$ cat config.mk
export PLATFORM = asap7
export DESIGN_NAME = countdown_timer
export DESIGN_NICKNAME = d
export VERILOG_FILES = /design/src/rtl/countdown_pkg.sv /design/src/rtl/countdown_timer_tick_gen.sv /design/src/rtl/countdown_timer.sv
export SDC_FILE = /design/constraint.sdc
export NUM_CORES = 1
export LEC_CHECK = 0
export ABC_AREA = 1
export BUFFER_PORTS_ARGS = -buffer_cell BUFx2_ASAP7_75t_R
export CORE_ASPECT_RATIO = 1.2
export CORE_MARGIN = 2
export CORE_UTILIZATION = 30
export CORNER = WC
export CTS_BUF_LIST = BUFx4_ASAP7_75t_R BUFx8_ASAP7_75t_R
export DETAILED_ROUTE_END_ITERATION = 7
export SLEW_MARGIN = 40
export SYNTH_ARGS = -nofsm -noshare
export SYNTH_HDL_FRONTEND = slang
export SYNTH_SLANG_ARGS = --single-unit
$ cat constraint.sdc
# times in ps, capacitances in fF
create_clock -name clk -period 440 [get_ports clk]
set_input_delay 88 -clock clk [delete_from_list [all_inputs] [get_ports clk]]
set_output_delay 88 -clock clk [all_outputs]
set_load 1 [all_outputs]
$ cat src/rtl/countdown_pkg.sv
// Shared types and default constants for the countdown timer.
// Optional auto-reload is selected by COUNTDOWN_AUTO_RELOAD_EN in countdown_timer.sv.
package countdown_pkg;

    typedef enum logic [1:0] {
        IDLE   = 2'd0,
        RUN    = 2'd1,
        PAUSED = 2'd2,
        DONE   = 2'd3
    } state_t;

    localparam int DEFAULT_WIDTH    = 4;
    localparam int DEFAULT_TICK_DIV = 8388608;

endpackage

$ cat src/rtl/countdown_timer_tick_gen.sv
// Prescaler: one-cycle tick after every TICK_DIV enabled clk cycles.
// clr restarts the phase; holding en low freezes it.
module tick_gen
    import countdown_pkg::*;
#(
    parameter int TICK_DIV = DEFAULT_TICK_DIV
) (
    input  logic clk,
    input  logic rst,
    input  logic clr,
    input  logic en,
    output logic tick
);

    localparam int CW = (TICK_DIV > 2) ? $clog2(TICK_DIV) : 1;
    localparam logic [CW-1:0] LAST = CW'(TICK_DIV - 1);

    logic [CW-1:0] cnt_q, cnt_d;

    assign tick = en && (cnt_q == LAST);

    always_comb begin
        cnt_d = cnt_q;
        if (clr) begin
            cnt_d = '0;
        end else if (en) begin
            cnt_d = (cnt_q == LAST) ? '0 : cnt_q + CW'(1);
        end
    end

    always_ff @(posedge clk or negedge rst) begin
        if (!rst) begin
            cnt_q <= '0;
        end else begin
            cnt_q <= cnt_d;
        end
    end

endmodule

$ cat src/rtl/countdown_timer.sv
// Loadable countdown timer with pause and a one-cycle done pulse on reaching zero.
// Define COUNTDOWN_AUTO_RELOAD_EN to reload load_val on the tick after DONE.
module countdown_timer
    import countdown_pkg::*;
#(
    parameter int WIDTH    = DEFAULT_WIDTH,
    parameter int TICK_DIV = DEFAULT_TICK_DIV
) (
    input  logic             clk,
    input  logic             rst,
    input  logic             start,
    input  logic             pause,
    input  logic [WIDTH-1:0] load_val,
    output logic [WIDTH-1:0] count,
    output logic             busy,
    output logic             done
);

    state_t           state_q, state_d;
    logic [WIDTH-1:0] count_q, count_d;
    logic             busy_q, busy_d;
    logic             done_q, done_d;
    logic             tick;
    logic             presc_en;

`ifdef COUNTDOWN_AUTO_RELOAD_EN
    assign presc_en = ((state_q == RUN) && !pause) || (state_q == DONE);
`else
    assign presc_en = (state_q == RUN) && !pause;
`endif

    tick_gen #(
        .TICK_DIV(TICK_DIV)
    ) u_tick_gen (
        .clk (clk),
        .rst (rst),
        .clr (start),
        .en  (presc_en),
        .tick(tick)
    );

    // start overrides pause and tick in every state
    always_comb begin
        state_d = state_q;
        count_d = count_q;
        done_d  = 1'b0;
        if (start) begin
            if (load_val != '0) begin
                count_d = load_val;
                state_d = RUN;
            end else begin
                count_d = '0;
                state_d = DONE;
                done_d  = 1'b1;
            end
        end else begin
            case (state_q)
                RUN: begin
                    if (pause) begin
                        state_d = PAUSED;
                    end else if (tick) begin
                        if (count_q > WIDTH'(1)) begin
                            count_d = count_q - WIDTH'(1);
                        end else begin
                            count_d = '0;
                            state_d = DONE;
                            done_d  = 1'b1;
                        end
                    end
                end
                PAUSED: begin
                    if (!pause) begin
                        state_d = RUN;
                    end
                end
                DONE: begin
`ifdef COUNTDOWN_AUTO_RELOAD_EN
                    if (tick && (load_val != '0)) begin
                        count_d = load_val;
                        state_d = RUN;
                    end
`endif
                end
                default: begin
                end
            endcase
        end
        busy_d = (state_d == RUN) || (state_d == PAUSED);
    end

    always_ff @(posedge clk or negedge rst) begin
        if (!rst) begin
            state_q <= IDLE;
            count_q <= '0;
            busy_q  <= 1'b0;
            done_q  <= 1'b0;
        end else begin
            state_q <= state_d;
            count_q <= count_d;
            busy_q  <= busy_d;
            done_q  <= done_d;
        end
    end

    assign count = count_q;
    assign busy  = busy_q;
    assign done  = done_q;

endmodule

$ cat asap7_excerpts/config.mk
# From asap7/config.mk (excerpt)
# A value set with ?= is a default, which the design's own settings replace.
export DONT_USE_CELLS          = *x1p*_ASAP7* *xp*_ASAP7*
export DONT_USE_CELLS          += SDF* ICG*
export IO_PLACER_H             ?= M4
export IO_PLACER_V             ?= M5
export MIN_ROUTING_LAYER       ?= M2
export MIN_CLK_ROUTING_LAYER   ?= M4
export MAX_ROUTING_LAYER       ?= M7
$ cat asap7_excerpts/tech.lef
# From asap7/lef/asap7_tech_1x_201209.lef (excerpt)
LAYER M2
  TYPE ROUTING ;
  DIRECTION HORIZONTAL ;
  WIDTH 0.018 ;
  PITCH 0.045 0.036 ;
END M2
LAYER M3
  TYPE ROUTING ;
  DIRECTION VERTICAL ;
  PITCH 0.036 ;
  WIDTH 0.018 ;
END M3
LAYER M4
  TYPE ROUTING ;
  DIRECTION HORIZONTAL ;
  PITCH 0.048 ;
  WIDTH 0.024 ;
END M4
LAYER M5
  TYPE ROUTING ;
  DIRECTION VERTICAL ;
  PITCH 0.048 ;
  WIDTH 0.024 ;
END M5
LAYER M6
  TYPE ROUTING ;
  DIRECTION HORIZONTAL ;
  PITCH 0.064 ;
  WIDTH 0.032 ;
END M6
LAYER M7
  TYPE ROUTING ;
  DIRECTION VERTICAL ;
  PITCH 0.064 ;
  WIDTH 0.032 ;
  TYPE ROUTING ;
  DIRECTION VERTICAL ;
END M7
# From asap7/lef/asap7sc7p5t_28_R_1x_220121a.lef (excerpt)
SITE asap7sc7p5t
  CLASS CORE ;
  SIZE 0.054 BY 0.270 ;
END asap7sc7p5t
$ cat asap7_excerpts/setRC.tcl
# From asap7/setRC.tcl (excerpt)
# Resistance in kohm and capacitance in fF, per um of wire. Final timing uses extracted values instead.
set_layer_rc -layer M2 -resistance 4.62311E-02 -capacitance 1.84542E-01
set_layer_rc -layer M3 -resistance 3.63251E-02 -capacitance 1.53955E-01
set_layer_rc -layer M4 -resistance 2.03083E-02 -capacitance 1.89434E-01
set_layer_rc -layer M5 -resistance 1.93005E-02 -capacitance 1.71593E-01
set_layer_rc -layer M6 -resistance 1.18619E-02 -capacitance 1.76146E-01
set_layer_rc -layer M7 -resistance 1.25311E-02 -capacitance 1.47030E-01
set_wire_rc -signal -resistance 3.23151E-02 -capacitance 1.73323E-01
set_wire_rc -clock -resistance 5.13971E-02 -capacitance 1.44549E-01
$ cat asap7_excerpts/cells.lib
/* Parts of the Liberty data used for synthesis and timing (excerpt, values as in the source). It
   holds, for a selection of cell families, the type with the most total area after synthesis (run
   1). Some cells of the worst setup path after layout (run 1) are included. Some of that path's
   arcs have their delay table, in full. Further tables are examples, with their first few index
   points only. All files have the units and conditions of the first. Everything else is left out.
   */
/* asap7/lib/NLDM/asap7sc7p5t_INVBUF_RVT_SS_nldm_220122.lib.gz */
library (asap7sc7p5t_INVBUF_RVT_SS_nldm_211120) {
  delay_model : table_lookup;
  capacitive_load_unit (1,ff);
  leakage_power_unit : "1pW";
  time_unit : "1ps";
  voltage_unit : "1V";
  nom_temperature : 100;
  nom_voltage : 0.63;
  operating_conditions (PVT_0P63V_100C) {
    process : 1;
    temperature : 100;
    voltage : 0.63;
  }
  lu_table_template (delay_template_7x7_x1) {
    variable_1 : input_net_transition;
    variable_2 : total_output_net_capacitance;
  }
  cell (INVx3_ASAP7_75t_R) {
    area : 0.0729;
    pin (Y) {
      direction : output;
      function : "!A";
      max_capacitance : 92.16;
      timing () {
        related_pin : "A";
        timing_sense : negative_unate;
        timing_type : combinational;
        cell_fall (delay_template_7x7_x1) {
          index_1 ("5, 10, 20, 40, 80, 160, 320");
          index_2 ("1.44, 2.88, 5.76, 11.52, 23.04, 46.08, 92.16");
          values ( \
            "6.6227, 9.01092, 13.7301, 23.0647, 41.7038, 78.8235, 153.192", \
            "8.48408, 10.7849, 15.5199, 24.868, 43.4394, 80.6075, 154.987", \
            "11.2209, 14.3869, 19.3142, 28.6378, 47.1749, 84.3335, 158.761", \
            "14.9617, 19.5175, 26.2252, 36.3408, 54.9979, 92.0915, 166.119", \
            "19.9924, 26.2912, 36.0137, 49.9321, 70.5074, 107.595, 181.751", \
            "26.8484, 35.6306, 49.2485, 68.9588, 97.2567, 138.824, 212.603", \
            "35.8842, 48.1267, 66.9776, 94.812, 134.175, 191.672, 275.878" \
          );
        }
      }
    }
    pin (A) {
      direction : input;
      capacitance : 1.64217;
    }
  }
}
/* asap7/lib/NLDM/asap7sc7p5t_OA_RVT_SS_nldm_211120.lib.gz */
library (asap7sc7p5t_OA_RVT_SS_nldm_211120) {
  cell (OAI21x1_ASAP7_75t_R) {
    area : 0.11664;
    leakage_power () {
      value : 1909.21;
    }
    pin (Y) {
      direction : output;
      function : "(!A1 * !A2) + (!B)";
      max_capacitance : 46.08;
    }
    pin (A1) {
      direction : input;
      capacitance : 1.02824;
    }
    pin (A2) {
      direction : input;
      capacitance : 0.874367;
    }
    pin (B) {
      direction : input;
      capacitance : 1.16756;
    }
  }
}
/* asap7/lib/NLDM/asap7sc7p5t_SEQ_RVT_SS_nldm_220123.lib */
library (asap7sc7p5t_SEQ_RVT_SS_nldm_220123) {
  power_lut_template (passive_power_template_7x1) {
    variable_1 : input_transition_time;
  }
  cell (DFFASRHQNx1_ASAP7_75t_R) {
    area : 0.37908;
    leakage_power () {
      value : 4004.39;
    }
    pin (QN) {
      direction : output;
      function : "IQN";
      max_capacitance : 46.08;
    }
    pin (CLK) {
      direction : input;
      capacitance : 0.433982;
      internal_power () {
        when : "(!D * !RESETN * !SETN * !QN)";
        rise_power (passive_power_template_7x1) {
          index_1 ("5, 10, 20");
          values ( \
            "0.212268, 0.210696, 0.208206" \
          );
        }
      }
    }
    pin (D) {
      direction : input;
      capacitance : 0.527811;
    }
    pin (RESETN) {
      direction : input;
      capacitance : 0.704025;
    }
    pin (SETN) {
      direction : input;
      capacitance : 1.02641;
    }
    ff (IQN,IQNN) {
      clear : "!SETN";
      clocked_on : "CLK";
      next_state : "!D";
      preset : "!RESETN";
    }
  }
}
/* asap7/lib/NLDM/asap7sc7p5t_SIMPLE_RVT_SS_nldm_211120.lib.gz */
library (asap7sc7p5t_SIMPLE_RVT_SS_nldm_211120) {
  lu_table_template (delay_template_7x7_x1) {
    variable_1 : input_net_transition;
    variable_2 : total_output_net_capacitance;
  }
  cell (NAND2x2_ASAP7_75t_R) {
    area : 0.1458;
    pin (Y) {
      direction : output;
      function : "(!A) + (!B)";
      max_capacitance : 92.16;
      timing () {
        related_pin : "A";
        timing_sense : negative_unate;
        timing_type : combinational;
        cell_rise (delay_template_7x7_x1) {
          index_1 ("5, 10, 20, 40, 80, 160, 320");
          index_2 ("1.44, 2.88, 5.76, 11.52, 23.04, 46.08, 92.16");
          values ( \
            "14.9788, 19.7408, 29.1277, 47.7103, 84.7072, 158.603, 306.278", \
            "16.5753, 21.4107, 30.8339, 49.3791, 86.3602, 160.253, 307.951", \
            "20.1572, 24.9434, 34.3372, 53.0471, 89.985, 163.855, 311.448", \
            "26.9107, 32.4294, 42.0363, 60.6491, 97.5008, 171.612, 319.225", \
            "36.1558, 43.7543, 56.1302, 75.4847, 112.696, 186.399, 333.479", \
            "49.1824, 59.5327, 76.3554, 102.763, 143.117, 216.346, 364.073", \
            "67.3829, 81.1114, 104.489, 140.432, 195.75, 278.498, 424.51" \
          );
        }
      }
    }
    pin (A) {
      direction : input;
      capacitance : 1.79122;
    }
    pin (B) {
      direction : input;
      capacitance : 1.91095;
    }
  }
  cell (NOR2x1_ASAP7_75t_R) {
    area : 0.08748;
    leakage_power () {
      value : 1352.53;
    }
    pin (Y) {
      direction : output;
      function : "(!A * !B)";
      max_capacitance : 46.08;
    }
    pin (A) {
      direction : input;
      capacitance : 0.940205;
    }
    pin (B) {
      direction : input;
      capacitance : 0.955654;
    }
  }
  cell (NOR2x2_ASAP7_75t_R) {
    area : 0.1458;
    pin (Y) {
      direction : output;
      function : "(!A * !B)";
      max_capacitance : 92.16;
      timing () {
        related_pin : "A";
        timing_sense : negative_unate;
        timing_type : combinational;
        cell_rise (delay_template_7x7_x1) {
          index_1 ("5, 10, 20, 40, 80, 160, 320");
          index_2 ("1.44, 2.88, 5.76, 11.52, 23.04, 46.08, 92.16");
          values ( \
            "13.8125, 18.4854, 27.7118, 46.0652, 82.7223, 156.005, 302.514", \
            "15.4182, 20.1236, 29.3845, 47.7705, 84.4454, 157.737, 304.25", \
            "18.1916, 22.9273, 32.2233, 50.6176, 87.362, 160.612, 307.13", \
            "21.93, 27.5243, 37.4009, 55.7783, 92.4394, 165.945, 312.416", \
            "26.4577, 33.5723, 45.5612, 66.0357, 102.86, 176.222, 322.419", \
            "30.943, 40.4362, 55.9576, 81.1861, 122.579, 196.079, 342.571", \
            "34.2007, 47.1207, 68.312, 101.041, 152.147, 235.836, 381.872" \
          );
        }
      }
    }
    pin (A) {
      direction : input;
      capacitance : 1.81013;
    }
    pin (B) {
      direction : input;
      capacitance : 1.92722;
    }
  }
}
### After elaboration in Yosys (flattened, before gate mapping)

Cells that the tools add are included.

| storage, ports and cells | value |
|---|---|
| register bits after elaboration | 31 |
| input bits | 8 |
| logic and storage cells | 45 |
| bits in writable memories | 0 |
| memories kept | 0 |
| bits in latches | 0 |
| output and inout bits | 6 |
| bits in read-only memories | 0 |

| operators by class | value |
|---|---|
| $mul | 0 |
| eq/ne operators | 6 |
| bitwise gates (word level) | 0 |
| reduce and logical (&&, ||, !) cells | 9 |
| shifts and indexed selects | 0 |
| divide/modulo/power cells | 0 |
| magnitude comparators | 1 |
| multiplexer cells | 22 |
| add/sub/neg operators | 2 |

Operators by type and width:

| kind | count |
|---|---|
| 2-to-1 mux 23 bit | 3 |
| 2-to-1 mux 4 bit | 6 |
| adder 23 x 1 -> 23 bit (second input constant) | 1 |
| == test 23 bit (second input constant) | 1 |
| 2-to-1 mux 2 bit | 6 |
| 2-to-1 mux 1 bit | 6 |
| nonzero test 2 bit | 3 |
| == test 2 x 1 -> 1 bit (second input constant) | 2 |
| == test 2 bit (second input constant) | 2 |
| greater-than comparator 4 x 1 -> 1 bit (second input constant) | 1 |
| case mux 2 bit (2 select lines) | 1 |
| nonzero test 4 bit | 1 |
| subtractor 4 x 1 -> 4 bit (second input constant) | 1 |
| AND reduction 3 bit | 1 |
| logical AND 1 bit | 2 |
| inequality test 2 bit (second input constant) | 1 |
| zero test 1 bit | 1 |
| logical OR 1 bit | 1 |

### Logic depth before layout (Yosys ltp)

Gate-level depths: netlist (run 1).

| logic depth | value |
|---|---|
| depth in word-level cells | 9 |
| mapped depth | 10 |
| mapped depth without buffers | 10 |

### Cells and area by module

A second synthesis (run 1) with hierarchy kept.

| second synthesis, totals | value |
|---|---|
| cells, all modules | 227 |
| area total of the unflattened synthesis | 31.055 sq um |

By module, submodules not included:

| module | instances | sequential area each (sq um) | area each (sq um) | cells each |
|---|---|---|---|---|
| tick_gen | 1 | 8.719 | 22.643 | 165 |
| countdown_timer | 1 | 3.033 | 8.413 | 62 |

### Worst setup path after synthesis (run 1)

OpenSTA, ideal clock, no wires.

| timing | value |
|---|---|
| path kind | reg2reg |
| from | register u_tick_gen.cnt_q[2] |
| to | register count_q[0] (netlist: count[0]) |
| stages on the path, launching flop included | 9 |
| path slack | 27.8 ps |
| library setup time | 40.8 ps |
| path buffers | 0 |
| arrival | 371.4 ps |
| data required time | 399.2 ps |
| period minus slack after synthesis | 412.2 ps |
| path through | DFFASRHQNx1 -> NOR2x2 -> NAND2x2 -> NOR3x2 -> NAND2x2 -> NOR2x2 -> AOI21x1 -> NAND2x1 -> OAI21x1 |

| between the ends | value |
|---|---|
| word-level cells in the longest chain between the ends | 4 |

Ends and longest elaborated chain:

| what | line | RTL |
|---|---|---|
| start, declared | countdown_timer_tick_gen.sv:18 | `logic [CW-1:0] cnt_q, cnt_d;` |
| start signal, assigned | countdown_timer_tick_gen.sv:35 | `cnt_q <= cnt_d;` |
| == test 23 bit | countdown_timer_tick_gen.sv:20 | `assign tick = en && (cnt_q == LAST);` |
| logical AND 1 bit | countdown_timer_tick_gen.sv:20 |  |
| nonzero test 2 bit (no line) | - |  |
| AND reduction 3 bit (no line) | - |  |
| end signal, assigned | countdown_timer.sv:99 | `count_q <= count_d;` |
| end, declared | countdown_timer.sv:20 | `logic [WIDTH-1:0] count_q, count_d;` |

No other way between the ends.
A chain may end at the register's enable or synchronous reset.

### Worst setup path in the final report (run 1)

| timing | value |
|---|---|
| from | register state_q[0] |
| to | register u_tick_gen.cnt_q[15] |

| between the ends | value |
|---|---|
| word-level cells in the longest chain between the ends | 3 |

Ends and longest elaborated chain:

| what | line | RTL |
|---|---|---|
| start, declared | countdown_timer.sv:19 | `state_t state_q, state_d;` |
| start signal, assigned | countdown_timer.sv:98 | `state_q <= state_d;` |
| == test 2 x 1 -> 1 bit | countdown_timer.sv:29 | `assign presc_en = (state_q == RUN) && !pause;` |
| logical AND 1 bit | countdown_timer.sv:29 |  |
| nonzero test 2 bit (no line) | - |  |

No other way between the ends.

### Cells and area after synthesis (run 1), for the excerpt's cell types

Instances and area:

| cell type | count | total area (sq um) |
|---|---|---|
| DFFASRHQNx1 | 31 | 11.751 |
| NOR2x1 | 20 | 1.750 |
| OAI21x1 | 14 | 1.633 |
| NOR2x2 | 11 | 1.604 |
| NAND2x2 | 8 | 1.166 |
| INVx3 | 1 | 0.073 |
| types not in the excerpt (26) | 133 | 11.708 |
| total | 218 | 29.685 |

### Cell delays on the worst setup path of the routed design (run 1)

With extracted wires. A load is pins plus wire; the timer also models wire resistance, so a delay can differ from the table's value at that load.

| launch | value |
|---|---|
| path kind | reg2reg |
| clock arrival at the launching flip-flop | 78.5 ps |

Arcs:

| cell type | arc | transitions | wire delay to the input (ps) | slew at the input (ps) | load capacitance (fF) | cell delay (ps) |
|---|---|---|---|---|---|---|
| DFFASRHQNx1 | CLK to QN | rise to rise | 0.0 | 30.9 | 3.15 | 108.3 |
| INVx3 | A to Y | rise to fall | 0.2 | 66.5 | 2.65 | 23.0 |
| NAND2x2 | B to Y | fall to rise | 0.2 | 24.7 | 2.59 | 23.1 |
| NOR2x2 | B to Y | rise to fall | 0.2 | 38.2 | 6.29 | 34.2 |
| NAND2x2 | A to Y | fall to rise | 1.2 | 42.9 | 4.86 | 39.8 |
| NOR2x2 | B to Y | rise to fall | 0.3 | 49.8 | 5.54 | 36.1 |
| NAND3x2 | C to Y | fall to rise | 0.9 | 40.3 | 5.13 | 45.7 |
| INVx4 | A to Y | rise to fall | 1.0 | 58.6 | 2.60 | 19.3 |
| AO21x1 | A1 to Y | fall to fall | 0.1 | 20.0 | 1.96 | 41.4 |
| NOR2x2 | A to Y | fall to rise | 0.2 | 29.2 | 0.62 | 17.0 |

| at the end point | value |
|---|---|
| arrival | 470.6 ps |
| data required time | 488.9 ps |
| path slack | 18.3 ps |

==> impl_table.tex, run 1 <==
\begin{tabular}{lr}
\hline
Metric & Value \\
\hline
\multicolumn{2}{l}{\textbf{Synth}} \\
\quad Dominant combinational cell family by area after synthesis & simple AND/OR/NAND/NOR gates \\
\quad Post-Synthesis Mean Instance Area & 0.136 sq um \\
\quad Most numerous cell types in the synthesized netlist & INVx1\_ASAP7\_75t\_R (35), DFFASRHQNx1\_ASAP7\_75t\_R (31), NOR2x1\_ASAP7\_75t\_R (20), AND3x1\_ASAP7\_75t\_R (15), NAND2x1\_ASAP7\_75t\_R (15) \\
\quad Most repeated cell in the gate-level netlist after synthesis & INVx1\_ASAP7\_75t\_R \\
\quad Netlist area before placement & 29.7 sq um \\
\quad Number of synthesized register bits & 31 \\
\quad Cell taking the most area after synthesis & DFFASRHQNx1\_ASAP7\_75t\_R \\
\quad Top-area cell type share of the netlist area & 39.6\% \\
\quad Complex-gate fraction of the synthesized area & 14.9\% \\
\quad Simple-gate share of the synthesized area & 36.7\% \\
\quad Count of cell types in the netlist & 32 \\
\quad Parity-gate share of the synthesized area counting xor and xnor cells & 1.08\% \\
\quad Most instantiated flip-flop cell in the synthesis netlist & DFFASRHQNx1\_ASAP7\_75t\_R \\
\quad FFs w/ async S/R, synth & 100\% \\
\quad Cell types occupying the most area after synthesis & DFFASRHQNx1\_ASAP7\_75t\_R (40\%), NOR2x1\_ASAP7\_75t\_R (5.9\%), OAI21x1\_ASAP7\_75t\_R (5.5\%) \\
\quad Adder-Cell Fraction of Synth Area & 0\% \\
\quad Count of yosys warnings during synthesis & 1 \\
\quad Part of the Yosys area used for sequential elements & 39.6\% \\
\quad Syn Inst Count & 218 \\
\multicolumn{2}{l}{\textbf{Clock network}} \\
\quad Clock edge transition at the registers on the reported setup and hold paths & 31 ps \\
\quad Number of instances resized during post-cts repair & 0 \\
\quad CTS tree & done \\
\quad Number of clock buffers inserted by TritonCTS & 5 \\
\quad Number of hold-repair buffers added at the cts stage & 0 \\
\quad H-tree levels & 2 \\
\quad Root buffer cell & BUFx4\_ASAP7\_75t\_R \\
\quad Count of clock tree sinks & 31 \\
\quad Max Root-Sink Buffers & 2 \\
\quad Clock latency on the worst-skew pair & 79 ps \\
\multicolumn{2}{l}{\textbf{Critical path}} \\
\quad Reg-to-Reg Start & state\_q[0]\$\_DFF\_PN0\_ \\
\quad Worst R2R End & u\_tick\_gen.cnt\_q[15]\$\_DFFE\_PN0P\_ \\
\quad Crit-path max FO & 5 \\
\quad Worst setup path category & reg -> reg \\
\quad Number of cells traversed by the worst register-to-register path & 9 \\
\quad Register-to-register path setup slack & 18 ps \\
\quad Data required time at the worst endpoint & 489 ps \\
\quad Kind of start point of the critical path & flop \\
\quad Type of destination of the critical path & flop \\
\quad Crit path arrival time & 471 ps \\
\multicolumn{2}{l}{\textbf{STA}} \\
\quad RSZ-0062 raised after global routing & no \\
\quad Number of pins with negative max-slew slack in the final report & 0 \\
\quad Min Clock Period, post-route & 422 ps \\
\quad Worst rel slew slack & 51.9\% \\
\quad Final Hold Fails & 0 \\
\quad Final cycle utilization of the critical path & 95.8\% \\
\quad Total setup violations reported at the end of the flow & 0 \\
\quad Setup\_tns & 0 ps \\
\quad Final Skew & 5.41 ps \\
\quad Transition at the pin with the smallest max-transition slack & 154 ps \\
\quad Peak Freq & 2370 MHz \\
\quad Worst hold margin & 23.4 ps \\
\multicolumn{2}{l}{\textbf{Die}} \\
\quad Initial cell density of the core & 31.3\% \\
\quad Core region area & 95.0 sq um \\
\quad Number of standard-cell rows in the floorplan & 39 \\
\quad Die width & 13.1 microns \\
\quad Die ar. & 195 sq um \\
\quad Die height & 14.9 microns \\
\quad I/O pin total & 14 \\
\multicolumn{2}{l}{\textbf{Layout}} \\
\quad Fill count & 484 \\
\quad Proportion of layout cells with a drive suffix above 1 & 33.6\% \\
\quad End-of-flow core utilization & 38.0\% \\
\quad Area overhead of the layout relative to synthesis & 21.4\% \\
\quad Number of diodes & 0 \\
\quad Non-filler instance count after layout & 361 \\
\quad Number of nets in the final layout & 290 \\
\multicolumn{2}{l}{\textbf{Min path}} \\
\quad Worst hold-check path type & in -> async \\
\multicolumn{2}{l}{\textbf{Power}} \\
\quad Leak Pwr & 344 nW \\
\quad Pwr Total & 0.115 mW \\
\quad Peak ir drop on the vdd network & 1.27 mV \\
\quad P per Cell Area & 3200 mW/mm\^{}2 \\
\multicolumn{2}{l}{\textbf{Detailed routing}} \\
\quad First-pass iteration count of the detailed router & 2 \\
\quad Vias per inst & 5.37 \\
\quad ANT nets after route & 0 \\
\quad DRC violations left & 0 \\
\quad Total wirelength of the detailed-routed design & 506 microns \\
\quad Via count & 1937 \\
\quad Wire per inst & 1.40 microns \\
\quad First DRT Iteration DRCs & 23 \\
\multicolumn{2}{l}{\textbf{Global routing}} \\
\quad Total congestion overflow after global routing & 0 \\
\quad Via count of the first global-routing pass & 1889 \\
\quad Wire length of the first global-routing pass & 876 microns \\
\quad Pin count of the biggest net entering global routing & 32 \\
\quad Total Routing Usage GR & 3.47\% \\
\multicolumn{2}{l}{\textbf{Placement}} \\
\quad IO buf count & 13 \\
\quad Instance count after placement with tap cells included & 350 \\
\quad Weighted congestion reported at the end of routability-driven placement & 0.535 \\
\quad Post-DP HPWL & 393 microns \\
\multicolumn{2}{l}{\textbf{Run}} \\
\quad Number of violations of the max-capacitance limit & 0 \\
\multicolumn{2}{l}{\textbf{Outcome}} \\
\quad Result of the run & complete, no violations \\
\hline
\end{tabular}
layout make-up:
class / instances / area (sq um) / area share (%)
tie: 31 / 1.36 / 3.76
inverter: 41 / 1.92 / 5.34
clock buffer: 7 / 0.714 / 1.98
multi-input combinational: 141 / 15.7 / 43.4
timing repair buffer: 31 / 2.30 / 6.39
tap: 78 / 2.27 / 6.31
sequential: 31 / 11.8 / 32.6
clock inverter: 1 / 0.0583 / 0.162
how the worst max path moves through the flow:
| stage | startpoint | to | slack, ps | cells past startpoint |
|---|---|---|---|---|
| after floorplan | u_tick_gen.cnt_q[2]$_DFFE_PN0P_ | count[0]$_DFFE_PN0P_ | 28 | 8 |
| after global placement | state_q[0]$_DFF_PN0_ | u_tick_gen.cnt_q[15]$_DFFE_PN0P_ | 21 | 9 |
| after detailed placement | state_q[0]$_DFF_PN0_ | u_tick_gen.cnt_q[15]$_DFFE_PN0P_ | 19 | 9 |
| after CTS | state_q[0]$_DFF_PN0_ | u_tick_gen.cnt_q[15]$_DFFE_PN0P_ | 11 | 9 |
| after global routing | u_tick_gen.cnt_q[0]$_DFFE_PN0P_ | count[1]$_DFFE_PN0P_ | 0.06 | 8 |
| final | state_q[0]$_DFF_PN0_ | u_tick_gen.cnt_q[15]$_DFFE_PN0P_ | 18 | 9 |
metrics by stage:
step | setup WS [ps] | cell area [sq um]
4_1_cts | 11.5 | 35.8
3_5_place_dp | 18.6 | 35.0
6_report | 18.3 | 36.0
2_1_floorplan | 27.8 | 31.0
3_3_place_gp | 20.9 | 35.0
5_1_grt | 0.0596 | 36.0
flip-flops by register name, summed over array words and instances, names as in the netlist:
register          flops
u_tick_gen.cnt_q     23
count                 4
state_q               2
busy                  1
done                  1
routing by layer:
layer  wire length [microns]  vias up  global-route usage, %
M7                         0        -                      0
M6                         0        0                      0
M5                        18        0                   1.52
M4                        25       16                   1.27
M3                       259       48                   6.89
M2                       202     1089                   7.27
M1                         -      784                      -
cells by family (layout without fill, tap and decap cells):
logic type	count (synthesis)	in the layout
AO/OA/AOI/OAI	40	40
flip-flops	31	31
AND/OR/NAND/NOR	99	99
other	1	31
XOR/XNOR	2	2
buffers and inverters	45	80
worst max-delay path, cell delays in order, from the launching register on:
cell	delay, ps
DFFASRHQNx1_ASAP7_75t_R	108
INVx3_ASAP7_75t_R	23
NAND2x2_ASAP7_75t_R	23
NOR2x2_ASAP7_75t_R	34
NAND2x2_ASAP7_75t_R	40
NOR2x2_ASAP7_75t_R	36
NAND3x2_ASAP7_75t_R	46
INVx4_ASAP7_75t_R	19
AO21x1_ASAP7_75t_R	41
NOR2x2_ASAP7_75t_R	17
timing repair:
| action | 4_1_cts | 5_1_grt |
|---|---|---|
| setup endpoints to repair | 0 | 1 |
| setup buffers | 0 | 3 |
| endpoints found under the hold margin | 0 | 0 |
cells in the final DEF, fill, tap and decap left out, drive strengths merged:
master      n
AND2        9
BUF        38
AND3       18
AO21        8
NAND2      23
XOR2        2
OR2         4
OA211       2
NOR3        3
AND5        2
TIEHI      31
OR3         5
AOI21       7
AND4        1
INV        42
DFFASRHQN  31
NOR2       31
OAI21      14
OA21        6
NAND3       3
OA22        3
where the power goes:
group | total [mW] | switching (mW) | leakage, nW | internal, mW
Clock | 0.0450 | 0.0223 | 12.3 | 0.0227
Sequential | 0.0450 | 0.00229 | 60.0 | 0.0426
Combinational | 0.0254 | 0.0146 | 271 | 0.0105
Note: power is estimated with default switching activity, not from simulation.
==> run 2: changes to the inputs <==
CORE_ASPECT_RATIO = 0.7   (was 1.2)
GPL_ROUTABILITY_DRIVEN = 0   (was not set)
==> run 2 against run 1 <==
  * Sequential share of layout area grew 0.47 points
  * Worst hold slack gained 3.4 ps
  * Worst setup slack lost 1.3 ps
  * Largest power group is now the clock network
==> impl_table.tex, run 2 (same netlist as run 1, synthesis figures left out) <==
\begin{tabular}{lr}
\hline
Metric & Value \\
\hline
\multicolumn{2}{l}{\textbf{Global routing}} \\
\quad Via count of the first global-routing pass & 1736 \\
\quad Total Routing Usage GR & 3.44\% \\
\quad Pin count of the biggest net entering global routing & 32 \\
\quad Total congestion overflow after global routing & 0 \\
\quad Wire length of the first global-routing pass & 860 microns \\
\multicolumn{2}{l}{\textbf{STA}} \\
\quad RSZ-0062 raised after global routing & no \\
\quad Total setup violations reported at the end of the flow & 0 \\
\quad Number of pins with negative max-slew slack in the final report & 0 \\
\quad Min Clock Period, post-route & 423 ps \\
\quad PnR worst setup slack & 17.0 ps \\
\quad Final cycle utilization of the critical path & 96.1\% \\
\quad Worst hold margin & 26.8 ps \\
\quad Setup\_tns & 0 ps \\
\quad Final Skew & 4.05 ps \\
\quad Worst rel slew slack & 52.1\% \\
\quad Transition at the pin with the smallest max-transition slack & 153 ps \\
\quad Final Hold Fails & 0 \\
\quad Peak Freq & 2360 MHz \\
\multicolumn{2}{l}{\textbf{Power}} \\
\quad Pwr Total & 0.124 mW \\
\quad Leak Pwr & 343 nW \\
\quad P per Cell Area & 3480 mW/mm\^{}2 \\
\quad Peak ir drop on the vdd network & 0.891 mV \\
\multicolumn{2}{l}{\textbf{Clock network}} \\
\quad Clock latency on the worst-skew pair & 78 ps \\
\quad Root buffer cell & BUFx4\_ASAP7\_75t\_R \\
\quad Max Root-Sink Buffers & 2 \\
\quad Count of clock tree sinks & 31 \\
\quad Number of clock buffers inserted by TritonCTS & 5 \\
\quad Clock edge transition at the registers on the reported setup and hold paths & 30 ps \\
\quad H-tree levels & 2 \\
\quad CTS tree & done \\
\multicolumn{2}{l}{\textbf{Layout}} \\
\quad End-of-flow core utilization & 37.1\% \\
\quad Number of nets in the final layout & 288 \\
\quad Area overhead of the layout relative to synthesis & 19.7\% \\
\quad Largest reg by FF count & u\_tick\_gen.cnt\_q \\
\quad Summed area of non-filler cells in the final layout & 35.5 sq um \\
\quad Flip-flop count of the largest register after layout & 23 \\
\quad Fill count & 477 \\
\quad Proportion of layout cells with a drive suffix above 1 & 33.1\% \\
\quad Number of diodes & 0 \\
\quad Highest-count cells in the layout ignoring fill and taps & INVx1\_ASAP7\_75t\_R (35), DFFASRHQNx1\_ASAP7\_75t\_R (31), TIEHIx1\_ASAP7\_75t\_R (31) \\
\quad Most frequent standard cell in the layout excluding fill and tap cells & INVx1\_ASAP7\_75t\_R \\
\quad Non-filler instance count after layout & 341 \\
\multicolumn{2}{l}{\textbf{Detailed routing}} \\
\quad ANT nets after route & 0 \\
\quad Vias per inst & 5.71 \\
\quad DRC violations left & 0 \\
\quad Total wirelength of the detailed-routed design & 515 microns \\
\quad First-pass iteration count of the detailed router & 2 \\
\quad Via count & 1946 \\
\quad Wire per inst & 1.51 microns \\
\quad First DRT Iteration DRCs & 55 \\
\multicolumn{2}{l}{\textbf{Min path}} \\
\quad Worst hold-check path type & in -> async \\
\multicolumn{2}{l}{\textbf{Die}} \\
\quad Die width & 15.9 microns \\
\quad Die ar. & 196 sq um \\
\quad Number of standard-cell rows in the floorplan & 30 \\
\quad I/O pin total & 14 \\
\quad Core region area & 95.8 sq um \\
\quad Die height & 12.3 microns \\
\quad Initial cell density of the core & 31.0\% \\
\multicolumn{2}{l}{\textbf{Critical path}} \\
\quad Crit path cell chain & INVx3 > NAND2x2 > NOR2x2 > NAND2x2 > NOR2x2 > NAND3x2 > INVx4 > AO21x1 > NOR2x2 \\
\quad Crit-path max FO & 7 \\
\quad Type of destination of the critical path & flop \\
\quad Most repeated library cell on the critical path & NOR2x2\_ASAP7\_75t\_R \\
\quad Maximum cell stage delay along the critical path & 106 ps \\
\quad Crit path arrival time & 474 ps \\
\quad Worst setup path category & reg -> reg \\
\quad CP max stage cell & DFFASRHQNx1\_ASAP7\_75t\_R \\
\quad Reg-to-Reg Start & state\_q[0]\$\_DFF\_PN0\_ \\
\quad Data required time at the worst endpoint & 491 ps \\
\quad Launching instance or port of the critical path & state\_q[0]\$\_DFF\_PN0\_ \\
\quad Count of buffering cells on the critical path with inverters included & 2 \\
\quad Kind of start point of the critical path & flop \\
\quad Cell family with the largest share of critical-path delay & simple AND/OR/NAND/NOR gates \\
\multicolumn{2}{l}{\textbf{Placement}} \\
\quad IO buf count & 13 \\
\quad Instance count after placement with tap cells included & 332 \\
\quad Post-Place Worst Slack & 16.3 ps \\
\quad Post-DP HPWL & 397 microns \\
\quad Area of placed instances & 34.5 sq um \\
\multicolumn{2}{l}{\textbf{Run}} \\
\quad Number of violations of the max-capacitance limit & 0 \\
\multicolumn{2}{l}{\textbf{Outcome}} \\
\quad Result of the run & complete, no violations \\
\hline
\end{tabular}
[run 2: cell types whose count changed in the layout (fill, tap and decap cells not counted), sizes merged]
cell / before / now
BUF: 38 / 37
INV: 42 / 41
[run 2: report_power, final]
part	internal, mW	switching, mW	leakage (nW)
registers	0.0426	0.00222	60.0
clock network	0.0310	0.0221	16.5
logic	0.0105	0.0148	267
[run 2: worst paths after layout]
path | end | slack [ps] | cells after the start
setup / recovery | u_tick_gen.cnt_q[15]$_DFFE_PN0P_ | 17 | 9
hold / removal | u_tick_gen.cnt_q[20]$_DFFE_PN0P_ | 27 | 1
setup reg to reg | u_tick_gen.cnt_q[15]$_DFFE_PN0P_ | 17 | 9
hold reg to reg | u_tick_gen.cnt_q[15]$_DFFE_PN0P_ | 110 | 2
max in group asynchronous | u_tick_gen.cnt_q[6]$_DFFE_PN0P_ | 374 | 1
min in group clk | count[1]$_DFFE_PN0P_ | 63 | 4
[run 2: cell type report]
class                      count  area [sq um]  area share, %
sequential                    31          11.8           33.1
tap                           60          1.75           4.92
clock buffer                   8         0.962           2.71
multi-input combinational    141          15.7           44.1
timing repair buffer          29          2.13           5.99
tie                           31          1.36           3.82
inverter                      41          1.92           5.42
[run 2: timing repair]
action	4_1_cts	5_1_grt
hold buffers	0	0
gates resized for setup	0	0
setup buffers	0	1
setup endpoints to repair	0	2
[run 2: per-layer routing]
metal | part of all wire (%) | vias to the layer above | GRT usage (%) | wire (microns)
M7 | 0 | - | 0 | 0
M6 | 0 | 0 | 0 | 0
M5 | 1.9 | 0 | 0.993 | 10
M4 | 9.5 | 13 | 1.73 | 49
M3 | 40 | 83 | 5.15 | 206
M2 | 48 | 1069 | 9.19 | 248
M1 | - | 781 | - | -
==> run 3: changes to the inputs <==
CORE_UTILIZATION = 44   (was 30)
SYNTH_HIERARCHICAL = 1   (was not set)
SYNTH_MINIMUM_KEEP_SIZE = 0   (was not set)
==> run 3 against run 2 <==
  * Highest routed layer unchanged
  * Sequential share of layout area is 1.7 points lower
  * Cell area up 5.3%
  * Global-route usage rose by 1.2 points
  * Clock skew increased by 0.63 ps
  * Register-to-register slack lost 29 ps
  * Routed wire length increased by 6.4%
  * First-iteration DRC count is 29% lower
  * Worst setup slack lost 29 ps
  * Largest cell class unchanged
  * Non-clock buffer count up 20
  * Via count grew 7.8%
  * Area after synthesis up 4.6%
  * Fmax is 6.4% lower
  * The run now ends with negative setup slack unresolved
  * Critical path type unchanged
==> impl_table.tex, run 3 <==
\begin{tabular}{lr}
\hline
Metric & Value \\
\hline
\multicolumn{2}{l}{\textbf{Outcome}} \\
\quad Result of the run & finished with violations \\
\quad Failing checks & negative setup slack \\
\multicolumn{2}{l}{\textbf{Detailed routing}} \\
\quad Vias per inst & 5.89 \\
\quad First-pass iteration count of the detailed router & 2 \\
\quad DRC violations left & 0 \\
\quad Wire per inst & 1.54 microns \\
\quad Total wirelength of the detailed-routed design & 548 microns \\
\quad ANT nets after route & 0 \\
\quad Via count & 2097 \\
\quad First DRT Iteration DRCs & 39 \\
\multicolumn{2}{l}{\textbf{Layout}} \\
\quad Number of nets in the final layout & 314 \\
\quad Number of diodes & 0 \\
\quad Summed area of non-filler cells in the final layout & 37.4 sq um \\
\quad Proportion of layout cells with a drive suffix above 1 & 33.7\% \\
\quad Flip-flop count of the largest register after layout & 23 \\
\quad Most frequent standard cell in the layout excluding fill and tap cells & BUFx2\_ASAP7\_75t\_R \\
\quad Highest-count cells in the layout ignoring fill and taps & BUFx2\_ASAP7\_75t\_R (47), DFFASRHQNx1\_ASAP7\_75t\_R (31), TIEHIx1\_ASAP7\_75t\_R (31) \\
\quad Non-filler instance count after layout & 356 \\
\quad End-of-flow core utilization & 55.8\% \\
\quad Largest reg by FF count & u\_tick\_gen/cnt\_q \\
\quad Fill count & 396 \\
\quad Area overhead of the layout relative to synthesis & 20.5\% \\
\multicolumn{2}{l}{\textbf{Die}} \\
\quad Die height & 11.0 microns \\
\quad Initial cell density of the core & 46.3\% \\
\quad Core region area & 67.1 sq um \\
\quad Die width & 14.0 microns \\
\quad I/O pin total & 14 \\
\quad Die ar. & 155 sq um \\
\quad Number of standard-cell rows in the floorplan & 25 \\
\multicolumn{2}{l}{\textbf{Placement}} \\
\quad Post-DP HPWL & 435 microns \\
\quad Area of placed instances & 36.3 sq um \\
\quad Instance count after placement with tap cells included & 346 \\
\quad IO buf count & 13 \\
\quad Post-Place Worst Slack & -35.1 ps \\
\multicolumn{2}{l}{\textbf{Critical path}} \\
\quad Number of cells traversed by the worst register-to-register path & 11 \\
\quad Launching instance or port of the critical path & state\_q[0]\$\_DFF\_PN0\_ \\
\quad Data required time at the worst endpoint & 509 ps \\
\quad Kind of start point of the critical path & flop \\
\quad Type of destination of the critical path & flop \\
\quad Worst R2R End & count[2]\$\_DFFE\_PN0P\_ \\
\quad Register-to-register path setup slack & -12 ps \\
\quad Crit-path max FO & 6 \\
\quad Worst setup path category & reg -> reg \\
\quad Reg-to-Reg Start & state\_q[0]\$\_DFF\_PN0\_ \\
\quad Crit path arrival time & 521 ps \\
\multicolumn{2}{l}{\textbf{Clock network}} \\
\quad Max Root-Sink Buffers & 2 \\
\quad Count of clock tree sinks & 31 \\
\quad Clock latency on the worst-skew pair & 77 ps \\
\quad Root buffer cell & BUFx4\_ASAP7\_75t\_R \\
\quad H-tree levels & 2 \\
\quad Number of clock buffers inserted by TritonCTS & 5 \\
\quad Number of hold-repair buffers added at the cts stage & 0 \\
\quad Clock edge transition at the registers on the reported setup and hold paths & 30 ps \\
\quad CTS tree & done \\
\multicolumn{2}{l}{\textbf{STA}} \\
\quad Worst rel slew slack & 53.4\% \\
\quad Final Hold Fails & 0 \\
\quad Setup\_tns & -31.7 ps \\
\quad Number of pins with negative max-slew slack in the final report & 0 \\
\quad Final Skew & 4.68 ps \\
\quad Worst hold margin & 25.7 ps \\
\quad RSZ-0062 raised after global routing & yes \\
\quad Final cycle utilization of the critical path & 103\% \\
\quad Peak Freq & 2210 MHz \\
\quad PnR worst setup slack & -11.9 ps \\
\quad Total setup violations reported at the end of the flow & 3 \\
\quad Min Clock Period, post-route & 452 ps \\
\quad Transition at the pin with the smallest max-transition slack & 149 ps \\
\multicolumn{2}{l}{\textbf{Synth}} \\
\quad Cell taking the most area after synthesis & DFFASRHQNx1\_ASAP7\_75t\_R \\
\quad Netlist area before placement & 31.1 sq um \\
\quad Count of cell types in the netlist & 32 \\
\quad Part of the Yosys area used for sequential elements & 37.8\% \\
\quad Most repeated cell in the gate-level netlist after synthesis & DFFASRHQNx1\_ASAP7\_75t\_R \\
\quad Count of yosys warnings during synthesis & 33 \\
\quad Number of synthesized register bits & 31 \\
\quad FFs w/ async S/R, synth & 100\% \\
\quad Post-Synthesis Mean Instance Area & 0.137 sq um \\
\quad Most instantiated flip-flop cell in the synthesis netlist & DFFASRHQNx1\_ASAP7\_75t\_R \\
\quad Most numerous cell types in the synthesized netlist & DFFASRHQNx1\_ASAP7\_75t\_R (31), NOR2x1\_ASAP7\_75t\_R (30), INVx1\_ASAP7\_75t\_R (29), OAI21x1\_ASAP7\_75t\_R (17) \\
\quad Top-area cell type share of the netlist area & 37.8\% \\
\quad Syn Inst Count & 227 \\
\quad Cell types occupying the most area after synthesis & DFFASRHQNx1\_ASAP7\_75t\_R (38\%), NOR2x1\_ASAP7\_75t\_R (8.5\%), OAI21x1\_ASAP7\_75t\_R (6.4\%) \\
\multicolumn{2}{l}{\textbf{Run}} \\
\quad Number of violations of the max-capacitance limit & 0 \\
\multicolumn{2}{l}{\textbf{Power}} \\
\quad P per Cell Area & 3150 mW/mm\^{}2 \\
\quad Peak ir drop on the vdd network & 1.07 mV \\
\quad Internal power & 0.0769 mW \\
\quad Net switching share of the total power & 34.4\% \\
\quad Pwr Total & 0.118 mW \\
\quad Register share of total power & 39.5\% \\
\quad Leak Pwr & 362 nW \\
\quad Combinational share of power & 23.3\% \\
\quad Clock network power share & 37.2\% \\
\quad Power dissipated by switching net loads & 0.0405 mW \\
\multicolumn{2}{l}{\textbf{Global routing}} \\
\quad Total Routing Usage GR & 4.63\% \\
\quad Wire length of the first global-routing pass & 935 microns \\
\quad Total congestion overflow after global routing & 0 \\
\quad Pin count of the biggest net entering global routing & 32 \\
\quad Via count of the first global-routing pass & 1990 \\
\multicolumn{2}{l}{\textbf{Min path}} \\
\quad Worst hold-check path type & in -> async \\
\hline
\end{tabular}
-- run 3: power groups by stage --
stage          registers, mW  logic, mW  clock network (mW)
2_1_floorplan         0.0478     0.0199                   0
3_3_place_gp          0.0476     0.0266                   0
3_5_place_dp          0.0476     0.0267                   0
4_1_cts               0.0465     0.0274              0.0446
5_1_grt               0.0467     0.0294              0.0471
6_report              0.0465     0.0274              0.0438
-- run 3: timing repair --
action,CTS,global route
pin swaps,4,2
endpoints found under the setup margin,5,5
gates resized for setup,2,2
setup buffers,3,0
-- run 3: layout make-up --
type	instances	area, sq um	share of cell area (%)
flip-flops and latches	31	11.8	31.4
tie cells	31	1.36	3.62
well taps	50	1.46	3.90
repair buffers	49	3.60	9.63
inverters	38	1.92	5.14
clock inverters	1	0.0583	0.156
multi-input cells	150	16.6	44.3
clock buffers	6	0.685	1.83
-- run 3: worst max path at each step --
stage / endpoint
2_1_floorplan: count[0]$_DFFE_PN0P_
3_5_place_dp: count[2]$_DFFE_PN0P_
3_3_place_gp: count[2]$_DFFE_PN0P_
5_1_grt: count[2]$_DFFE_PN0P_
4_1_cts: count[2]$_DFFE_PN0P_
6_report: count[2]$_DFFE_PN0P_
-- run 3: routing by layer --
metal	part of all wire [%]	GRT usage, %	wire, microns	vias to the layer above
M1	-	-	-	846
M5	2.0	1.04	11	0
M6	0	0	0	0
M2	45	11.6	246	1160
M3	45	8.29	245	80
M4	8.0	1.66	44	11
M7	0	0	0	-
-- run 3: worst max-delay path, stage by stage, from the launching register on --
cell and delay [ps]:
DFFASRHQNx1_ASAP7_75t_R 108, INVx3_ASAP7_75t_R 19, AND3x4_ASAP7_75t_R 41, INVx4_ASAP7_75t_R 13
NOR2x2_ASAP7_75t_R 15, NAND3x1_ASAP7_75t_R 22, NOR2x1_ASAP7_75t_R 24, AND3x2_ASAP7_75t_R 52
AND4x2_ASAP7_75t_R 60, NOR2x2_ASAP7_75t_R 34, NAND2x1_ASAP7_75t_R 32, OAI21x1_ASAP7_75t_R 19
-- run 3: cells by family after synthesis --
group,count (synthesis),synth area share [%]
AND/OR/NAND/NOR,106,36.2
buffers and inverters,44,9.11
AO/OA/AOI/OAI,42,15.6
flip-flops,31,37.8
XOR/XNOR,2,1.03
other,2,0.282
